--- config.mk ---
export PLATFORM = asap7
export DESIGN_NAME = uart_tx_param
export DESIGN_NICKNAME = d
export VERILOG_FILES = /design/src/rtl/uart_tx_param.sv
export SDC_FILE = /design/constraint.sdc
export NUM_CORES = 1
export LEC_CHECK = 0
export BUFFER_PORTS_ARGS = -buffer_cell BUFx2_ASAP7_75t_R
export CAP_MARGIN = 40
export CORE_MARGIN = 1
export CORE_UTILIZATION = 35
export CORNER = BC
export DETAILED_ROUTE_END_ITERATION = 7
export MAX_ROUTING_LAYER = M5
export PLACE_DENSITY_LB_ADDON = 0.08
export SLEW_MARGIN = 10
export SYNTH_ARGS = -nofsm -noshare
export SYNTH_HDL_FRONTEND = slang
export SYNTH_SLANG_ARGS = --single-unit
--- constraint.sdc ---
# times in ps, capacitances in fF
create_clock -name clk -period 249 [get_ports clk]
set_input_delay 62.25 -clock clk [delete_from_list [all_inputs] [get_ports clk]]
set_output_delay 62.25 -clock clk [all_outputs]
set_load 3 [all_outputs]
--- src/rtl/uart_tx_param.sv ---
// Parametrised UART transmitter with a small transmit FIFO; frames leave back-to-back while data is queued.
// Optional parity bit (port par_odd, PARITY state) is built in when UART_TX_PARITY_EN is defined.
module uart_tx_param #(
  parameter int DATA_BITS  = 8,
  parameter int BAUD_DIV   = 2604,
  parameter int STOP_BITS  = 1,
  parameter int FIFO_DEPTH = 4
) (
  input  logic                              clk,
  input  logic                              rst_n,
  input  logic                              tx_start,
  input  logic [DATA_BITS-1:0]              tx_data,
`ifdef UART_TX_PARITY_EN
  input  logic                              par_odd,
`endif
  output logic                              tx_rdy,
  output logic [$clog2(FIFO_DEPTH+1)-1:0]   fifo_cnt,
  output logic                              tx_busy,
  output logic                              tx
);

  localparam int AW = $clog2(FIFO_DEPTH);
  localparam int CW = $clog2(FIFO_DEPTH+1);
  localparam int DW = $clog2(BAUD_DIV);
  localparam int BW = $clog2(DATA_BITS+1);

  typedef enum logic [2:0] {
    S_IDLE,
    S_START,
    S_DATA,
`ifdef UART_TX_PARITY_EN
    S_PARITY,
`endif
    S_STOP
  } state_t;

  // ---------------- transmit FIFO ----------------
  logic [DATA_BITS-1:0] mem [FIFO_DEPTH];
  logic [AW-1:0]        wr_ptr_reg, rd_ptr_reg;
  logic [CW-1:0]        cnt_reg;
  logic                 push, pop;
  logic [DATA_BITS-1:0] head;

  assign tx_rdy   = (cnt_reg != CW'(FIFO_DEPTH));
  assign push     = tx_start && tx_rdy;
  assign fifo_cnt = cnt_reg;
  assign head     = mem[rd_ptr_reg];

  always_ff @(posedge clk) begin
    if (push) mem[wr_ptr_reg] <= tx_data;
  end

  always_ff @(posedge clk or negedge rst_n) begin
    if (!rst_n) begin
      wr_ptr_reg <= '0;
      rd_ptr_reg <= '0;
      cnt_reg    <= '0;
    end else begin
      if (push) wr_ptr_reg <= wr_ptr_reg + 1'b1;
      if (pop)  rd_ptr_reg <= rd_ptr_reg + 1'b1;
      case ({push, pop})
        2'b10:   cnt_reg <= cnt_reg + 1'b1;
        2'b01:   cnt_reg <= cnt_reg - 1'b1;
        default: cnt_reg <= cnt_reg;
      endcase
    end
  end

  // ---------------- frame FSM ----------------
  state_t               state_reg, state_next;
  logic [DW-1:0]        baud_reg, baud_next;
  logic [BW-1:0]        bit_reg, bit_next;
  logic [DATA_BITS-1:0] shift_reg, shift_next;
  logic                 tx_reg, tx_next;
  logic                 busy_reg;
  logic                 tick;

`ifdef UART_TX_PARITY_EN
  logic par_reg, par_next;
  logic head_par;
  // par_odd is folded in at pop so later changes cannot disturb a frame in flight
  assign head_par = (^head) ^ par_odd;
`endif

  assign tick    = (baud_reg == DW'(BAUD_DIV-1));
  assign tx      = tx_reg;
  assign tx_busy = busy_reg;

  always_comb begin
    state_next = state_reg;
    baud_next  = baud_reg;
    bit_next   = bit_reg;
    shift_next = shift_reg;
    tx_next    = 1'b1;
    pop        = 1'b0;
`ifdef UART_TX_PARITY_EN
    par_next   = par_reg;
`endif
    if (state_reg != S_IDLE) baud_next = tick ? '0 : baud_reg + 1'b1;

    case (state_reg)
      S_IDLE: begin
        if (cnt_reg != '0) begin
          pop        = 1'b1;
          shift_next = head;
`ifdef UART_TX_PARITY_EN
          par_next   = head_par;
`endif
          baud_next  = '0;
          bit_next   = '0;
          state_next = S_START;
        end
      end
      S_START: begin
        tx_next = 1'b0;
        if (tick) begin
          bit_next   = '0;
          state_next = S_DATA;
        end
      end
      S_DATA: begin
        tx_next = shift_reg[0];
        if (tick) begin
          shift_next = shift_reg >> 1;
          if (bit_reg == BW'(DATA_BITS-1)) begin
            bit_next = '0;
`ifdef UART_TX_PARITY_EN
            state_next = S_PARITY;
`else
            state_next = S_STOP;
`endif
          end else begin
            bit_next = bit_reg + 1'b1;
          end
        end
      end
`ifdef UART_TX_PARITY_EN
      S_PARITY: begin
        tx_next = par_reg;
        if (tick) state_next = S_STOP;
      end
`endif
      S_STOP: begin
        tx_next = 1'b1;
        if (tick) begin
          if (bit_reg == BW'(STOP_BITS-1)) begin
            bit_next = '0;
            // chain straight into the next start bit when more data is waiting
            if (cnt_reg != '0) begin
              pop        = 1'b1;
              shift_next = head;
`ifdef UART_TX_PARITY_EN
              par_next   = head_par;
`endif
              state_next = S_START;
            end else begin
              state_next = S_IDLE;
            end
          end else begin
            bit_next = bit_reg + 1'b1;
          end
        end
      end
      default: state_next = S_IDLE;
    endcase
  end

  always_ff @(posedge clk or negedge rst_n) begin
    if (!rst_n) begin
      state_reg <= S_IDLE;
      baud_reg  <= '0;
      bit_reg   <= '0;
      shift_reg <= '0;
      tx_reg    <= 1'b1;
      busy_reg  <= 1'b0;
`ifdef UART_TX_PARITY_EN
      par_reg   <= 1'b0;
`endif
    end else begin
      state_reg <= state_next;
      baud_reg  <= baud_next;
      bit_reg   <= bit_next;
      shift_reg <= shift_next;
      tx_reg    <= tx_next;
      busy_reg  <= (state_next != S_IDLE);
`ifdef UART_TX_PARITY_EN
      par_reg   <= par_next;
`endif
    end
  end

endmodule

* After elaboration in Yosys (flattened, before gate mapping)
Memory sizes are Yosys's and may differ from the RTL's.
Index checks and enable logic that the tools add are counted.
** Word-level totals
- Memories :: 1
- Register bits :: 36
- Word-level logic and storage cells :: 72
- Bits of input ports :: 11
- Memory bits (writable) :: 32
** Operators by class
- Muxes and demuxes :: 32
- Reduce and logical (&&, ||, !) cells :: 11
- Add/sub/neg operators :: 6
- Eq/ne operators :: 13
** Memories
- mem :: words 4, width 8, rd ports 1, clocked after Yosys merged registers in 0, write ports 1, line 38 : logic [DATA_BITS-1:0] mem [FIFO_DEPTH];
** Operator list (count)
- $mux 12 :: 4
- $mux 8 :: 4
- $mux 4 :: 6
- $pmux 8 s3 :: 1
- $mux 3 :: 6
- $pmux 4 s4 :: 1
- $add 12x1->12 const B :: 1
- $eq 12x12->1 const B :: 1
- $pmux 3 s4 :: 1
- $reduce_bool 3->1 :: 4
- $ne 2x2->1 const B :: 5
- $eq 3x2->1 const B :: 2
- $mux 1 :: 6
- $pmux 3 s2 :: 1
- $reduce_and 5->1 :: 1
- $add 2x1->2 const B :: 2
- $add 4x1->4 const B :: 1
- $eq 4x3->1 const B :: 1
- $logic_not 4->1 :: 1
- $pmux 1 s2 :: 2
- $reduce_and 4->1 :: 1
- $reduce_bool 4->1 :: 1
- $add 3x1->3 const B :: 1
- $eq 3x1->1 const B :: 1
- other kinds (7) :: 7

* Longest topological paths before layout
Gate-level depths: netlist (run 1).
- Depth in word-level cells :: 7
- Gate-level depth with buffers :: 8
- Depth with buffers taken out :: 5

* Worst setup path before layout (run 1)
No wires, ideal clock.
- Kind :: register to register
- Start point :: register baud_reg[4]
- End point :: register cnt_reg[0] (netlist: fifo_cnt[0])
- Arrival time :: 197.2 ps
- Required time :: 234.3 ps
- Buffers on the path :: 0
- Period minus slack after synthesis :: 211.9 ps
- Slack :: 37.1 ps
- Cell stages (with the launch flop) :: 6
- Cells stage by stage :: DFFASRHQNx1 AND2x2 AND5x1 AND4x1 OR2x2 XNOR2x2
** On the way
- Word-level cells in the longest chain between the ends :: 5
** RTL lines
- start, declared :: line 71 : logic [DW-1:0] baud_reg, baud_next;
- start signal, assigned :: line 181 : baud_reg <= baud_next;
- $eq 12x12->1 * :: line 85 : assign tick = (baud_reg == DW'(BAUD_DIV-1));
- $mux 1 * :: line 145 : if (tick) begin
- $pmux 1 s2 * :: line 101 : case (state_reg)
- $eq 2x1->1 or $eq 2x2->1 (tied branches) :: line 61 : case ({push, pop})
- $pmux 3 s2 or $reduce_bool 2->1 (tied branches)
- end signal, assigned :: line 62 : 2'b10: cnt_reg <= cnt_reg + 1'b1;
- end signal, assigned :: line 63 : 2'b01: cnt_reg <= cnt_reg - 1'b1;
- end signal, assigned :: line 64 : default: cnt_reg <= cnt_reg;
- end, declared :: line 40 : logic [CW-1:0] cnt_reg;
Every way passes the cells marked *; elsewhere a longest branch is shown, timed or not.
A chain may end at the register's enable or synchronous reset.

* Final worst setup path (run 1)
- Start point :: register baud_reg[0]
- End point :: register bit_reg[2]
** On the way
- Word-level cells in the longest chain between the ends :: 3
** RTL lines
- $eq 12x12->1 * :: line 85
- $ne 2x2->1 (no source line)
- $reduce_and 5->1 (no source line) *
- end signal, assigned :: line 182 : bit_reg <= bit_next;
- end, declared :: line 72 : logic [BW-1:0] bit_reg, bit_next;
Marked as above.

==> results.toml, run 1 <==
[outcome]
status = "completed"

[worst_hold_path]
min_path_type = "primary input to asynchronous set/reset pin"

[drt]
wire_per_inst_um = 1.93
dr.pass1.iters = 2
drt_iter0_drc = 96
antenna_left = 0
vias = 3566
vias_per_cell = 6.68
drt-total-wl_um = 1030
drcViolationCount = 0

[synth]
yosysTopAreaCellShare_pct = 25.8
synth_top_area_cell = "DFFASRHQNx1"
synth_seq_cells = 67
yosys_warnings = 1
ys_seq_area_share_pct = 44.0
ys_types = 30
avgSynthCellArea_um2 = 0.132
synth_area_um2 = 51.4
synth_cells = 388
ys_top_cells_by_area = "DFFASRHQNx1, DFFHQNx1, AO21x1"

[cells_and_area]
antenna_cells = 0
final_common_cell = "AO21x1"
final_cells = 534
drive_gt1_share_pct = 22.0
fin_util_pct = 40.3
largest_reg_flops = 32
nFillCells = 776
fin_nets = 452
area_delta_synth_final_pct = 12.2
register_area_um2 = 22.6
multi_input_area_um2 = 25.0
most-common-layout-cells = "AO21x1, INVx1, DFFASRHQNx1, TIEHIx1, DFFHQNx1"

[floorplan]
die_height_um = 14.1
core_um2 = 143
num_rows = 44
ios = 17
fp.dieW_um = 14.1
dieArea_um2 = 199
initial_core_util_pct = 35.9

[power_and_ir_drop]
totalPowerFinal_mw = 1.60
leakagePower_nw = 30.7
power_density_nw_per_um2 = 27800
ir_drop_uv = 4510

[worst_setup_path]
crit_path_start_kind = "register"
end_kind = "register"
path_class = "register to register"
crit_path_max_fanout = 10
required_ps = 283
arrival_ps = 269

[sta]
hold_viol = 0
finalCriticalPeriod_ps = 236
rsz0062_at_grt = "false"
post-route-period-util_pct = 94.7
worst_pin_slew_ps = 90.8
finalSetupViolCount = 0
final.setup.tns_ps = 0
slew_violations = 0
worst_slack_ps = 13.1
timing.fmax_mhz = 4240
slew_headroom_pct = 71.6
fin_skew_ps = 3.00

[placement]
gp_congestion = 0.549
place_inst = 518
dp_hpwl_um = 718
port_buffers = 16
dp_slack_ps = 18.6

[clock_network]
cts_sinks = 67
cts_resized = 0
cts.path.max_buffers = 2
htree_levels = 3
insertion_delay_ps = 47
post-cts-setup-buffers = 0
cts_hold_buf = 0
cts_buffers = 9
cts_tree = "built"
clock-root-buffer = "BUFx4"
clkSlewWorstSetupHoldPaths_ps = 16

[run]
maxCapViolations = 0

[global_route]
grt_use_total_pct = 8.75
grt_overflow = 0
grt_max_degree = 33
grt_pass1_vias = 3133
grt_pass1_wl_um = 1640
## critical path: stages (launching register included)
cell         delay [ps]
DFFASRHQNx1          59
NOR2x1               22
AND5x1               47
AO21x1               41
AND5x1               35
AO221x1              16
## report_power, final
| part | internal [mW] | switching, mW |
|---|---|---|
| Clock | 0.111 | 0.149 |
| Combinational | 0.333 | 0.296 |
| Sequential | 0.598 | 0.113 |
## cell families (layout without fill, tap and decap cells)
group / count (synthesis) / count (layout) / synth area share [%]
compound gates: 106 / 106 / 21.4
simple gates: 140 / 140 / 25.4
xor+xnor: 6 / 6 / 1.90
buf+inv: 68 / 92 / 7.27
flops: 67 / 67 / 44.0
other cells: 1 / 35 / 0.0852
## metrics by stage
stage / hold WS, ps / area, um2
finish: 26.7 / 57.6
global route: 26.7 / 57.6
CTS: 27.2 / 57.6
floorplan: 36.5 / 52.8
global placement: 41.5 / 56.2
detailed placement: 41.5 / 56.2
## worst paths after layout
kind | startpoint | to | slack [ps] | cells after the start
setup reg to reg | baud_reg[0] | bit_reg[2] | 13 | 5
min in group clk | tx_data[6] | mem[0][6] | 31 | 2
max in group asynchronous | rst_n | state_reg[0] | 167 | 2
hold / removal | rst_n | baud_reg[6] | 27 | 1
setup / recovery | baud_reg[0] | bit_reg[2] | 13 | 5
hold reg to reg | bit_reg[3] | bit_reg[3] | 42 | 1
## cells in the mapped netlist, drive strengths merged
cell type,n
AO21,53
INV,45
DFFASRHQN,35
DFFHQN,32
NOR2,29
NAND2,24
OR3,24
BUF,23
AND4,21
OA211,16
OA21,13
AND2,11
AND3,10
OAI21,10
OR2,7
XNOR2,6
OR4,5
AO221,4
OAI22,4
AND5,3
AOI21,3
OR5,3
AOI211,2
NOR3,2
AO32,1
NAND3,1
TIEHI,1
## layout make-up
type	instances	area share [%]
clock buffers	12	2.00
inverters	45	3.42
repair buffers	31	4.41
flip-flops and latches	67	39.2
tie cells	35	2.66
clock inverters	4	0.456
multi-input cells	252	43.4
well taps	88	4.46
## routing by layer
layer | part of all wire [%] | wire (um) | up-vias | global-route usage (%)
M6 | 0 | 0 | 0 | -
M3 | 44 | 452 | 126 | 11.6
M7 | 0 | 0 | - | -
M5 | 2.4 | 25 | 0 | 2.20
M2 | 48 | 495 | 2003 | 17.4
M4 | 5.7 | 59 | 24 | 1.98
M1 | - | - | 1413 | -
No activity file was read; power rests on OpenSTA's default activity.
==> inputs of run 2 (changes only) <==
CORE_UTILIZATION = 55   (was 35)
==> results.toml, run 2 (same netlist as run 1, synthesis figures left out) <==
[run]
maxCapViolations = 0

[worst_setup_path]
rrSetupSlack_ps = 11
arrival_ps = 273
end_kind = "register"
path_class = "register to register"
crit_path_max_fanout = 10
required_ps = 284
crit_path_start_kind = "register"

[clock_network]
cts_resized = 0
clkSlewWorstSetupHoldPaths_ps = 28
cts_tree = "built"
post-cts-setup-buffers = 0
clock-root-buffer = "BUFx2"
cts_buffers = 9
cts.path.max_buffers = 2
cts_sinks = 67
insertion_delay_ps = 48
htree_levels = 3
cts_hold_buf = 0

[floorplan]
core_um2 = 90.8
num_rows = 35
die_height_um = 11.7
initial_core_util_pct = 56.5
ios = 17
dieArea_um2 = 136
fp.dieW_um = 11.7

[drt]
dr.pass1.iters = 4
antenna_left = 0
drcViolationCount = 0
drt_iter0_drc = 100
vias_per_cell = 6.90
vias = 3549
drt-total-wl_um = 924
wire_per_inst_um = 1.80

[sta]
fin_skew_ps = 4.78
finalCriticalPeriod_ps = 238
finalSetupViolCount = 0
slew_violations = 0
worst_pin_slew_ps = 73.5
slew_headroom_pct = 77.0
hold_viol = 0
final.setup.tns_ps = 0
timing.fmax_mhz = 4210
post-route-period-util_pct = 95.5
rsz0062_at_grt = "false"

[global_route]
grt_use_total_pct = 11.3
grt_overflow = 0
grt_pass1_vias = 3246
grt_max_degree = 21
grt_pass1_wl_um = 1550

[power_and_ir_drop]
ir_drop_uv = 8190
power_switching_mw = 0.582
leakagePower_nw = 31.7
p_clk_share_pct = 23.7
p_comb_share_pct = 35.9
intPower_mw = 1.17
power_density_nw_per_um2 = 30200
pwr-share-seq_pct = 40.3
sw_frac_of_total_pct = 33.2

[cells_and_area]
fin_nets = 450
area_delta_synth_final_pct = 13.2
fin_area_um2 = 58.1
largest_reg_flops = 32
most-common-layout-cells = "AO21x1, INVx1, DFFASRHQNx1, TIEHIx1, DFFHQNx1"
drive_gt1_share_pct = 21.8
nFillCells = 494
antenna_cells = 0
final_common_cell = "AO21x1"

[placement]
dp_hpwl_um = 650
placed_area_um2 = 55.4
gp_congestion = 0.601
port_buffers = 16

[worst_hold_path]
min_path_type = "primary input to asynchronous set/reset pin"

[outcome]
status = "completed"
-- run 2: cell type report --
cell class / count / area [um2] / share of cell area [%]
sequential: 67 / 22.6 / 38.9
inverter: 45 / 1.97 / 3.39
timing repair buffer: 29 / 2.30 / 3.96
tie: 35 / 1.53 / 2.63
clock inverter: 3 / 0.510 / 0.878
tap: 70 / 2.04 / 3.51
clock buffer: 13 / 2.20 / 3.79
multi-input combinational: 252 / 25.0 / 43.0
-- run 2: routing by layer --
| metal | wire length, um | track usage (%) | share of wire (%) |
|---|---|---|---|
| M4 | 84 | 1.74 | 9.1 |
| M7 | 0 | - | 0 |
| M2 | 404 | 23.3 | 44 |
| M6 | 0 | - | 0 |
| M5 | 19 | 2.20 | 2.1 |
| M3 | 416 | 15.4 | 45 |
-- run 2: final timing paths --
| kind | from | endpoint | cells past startpoint |
|---|---|---|---|
| max reg2reg | baud_reg[0] | bit_reg[2] | 5 |
| min in group clk | tx_data[0] | mem[2][0] | 2 |
| min | rst_n | baud_reg[6] | 1 |
| min reg2reg | bit_reg[3] | bit_reg[3] | 1 |
| max in group asynchronous | rst_n | fifo_cnt[0] | 2 |
| max | baud_reg[0] | bit_reg[2] | 5 |
-- run 2: power by group through the flow --
stage / sequential, mW / clock, mW / combinational (mW)
final: 0.707 / 0.416 / 0.630
after global routing: 0.718 / 0.430 / 0.661
after CTS: 0.707 / 0.417 / 0.629
after detailed placement: 0.721 / 0 / 0.626
after global placement: 0.720 / 0 / 0.621
after floorplan: 0.704 / 0 / 0.559
-- run 2: per-stage QoR --
step | power (mW) | util, % | setup slack (ps) | hold slack (ps) | cells
finish | 1.75 | 64.0 | 11.3 | 16.3 | 514
global route | 1.81 | 64.0 | 8.17 | 16.7 | 514
CTS | 1.75 | 64.0 | 13.6 | 18.9 | 514
detailed placement | 1.35 | 61.0 | 19.2 | 41.7 | 498
global placement | 1.34 | 61.0 | 21.2 | 41.8 | 498
floorplan | 1.26 | - | 37.1 | 36.5 | 422
-- run 2: critical path, cell delays in order (launching register included) --
cell	delay, ps
DFFASRHQNx1	62
NOR2x1	22
AND5x1	47
AO21x1	42
AND5x1	35
AO221x1	16
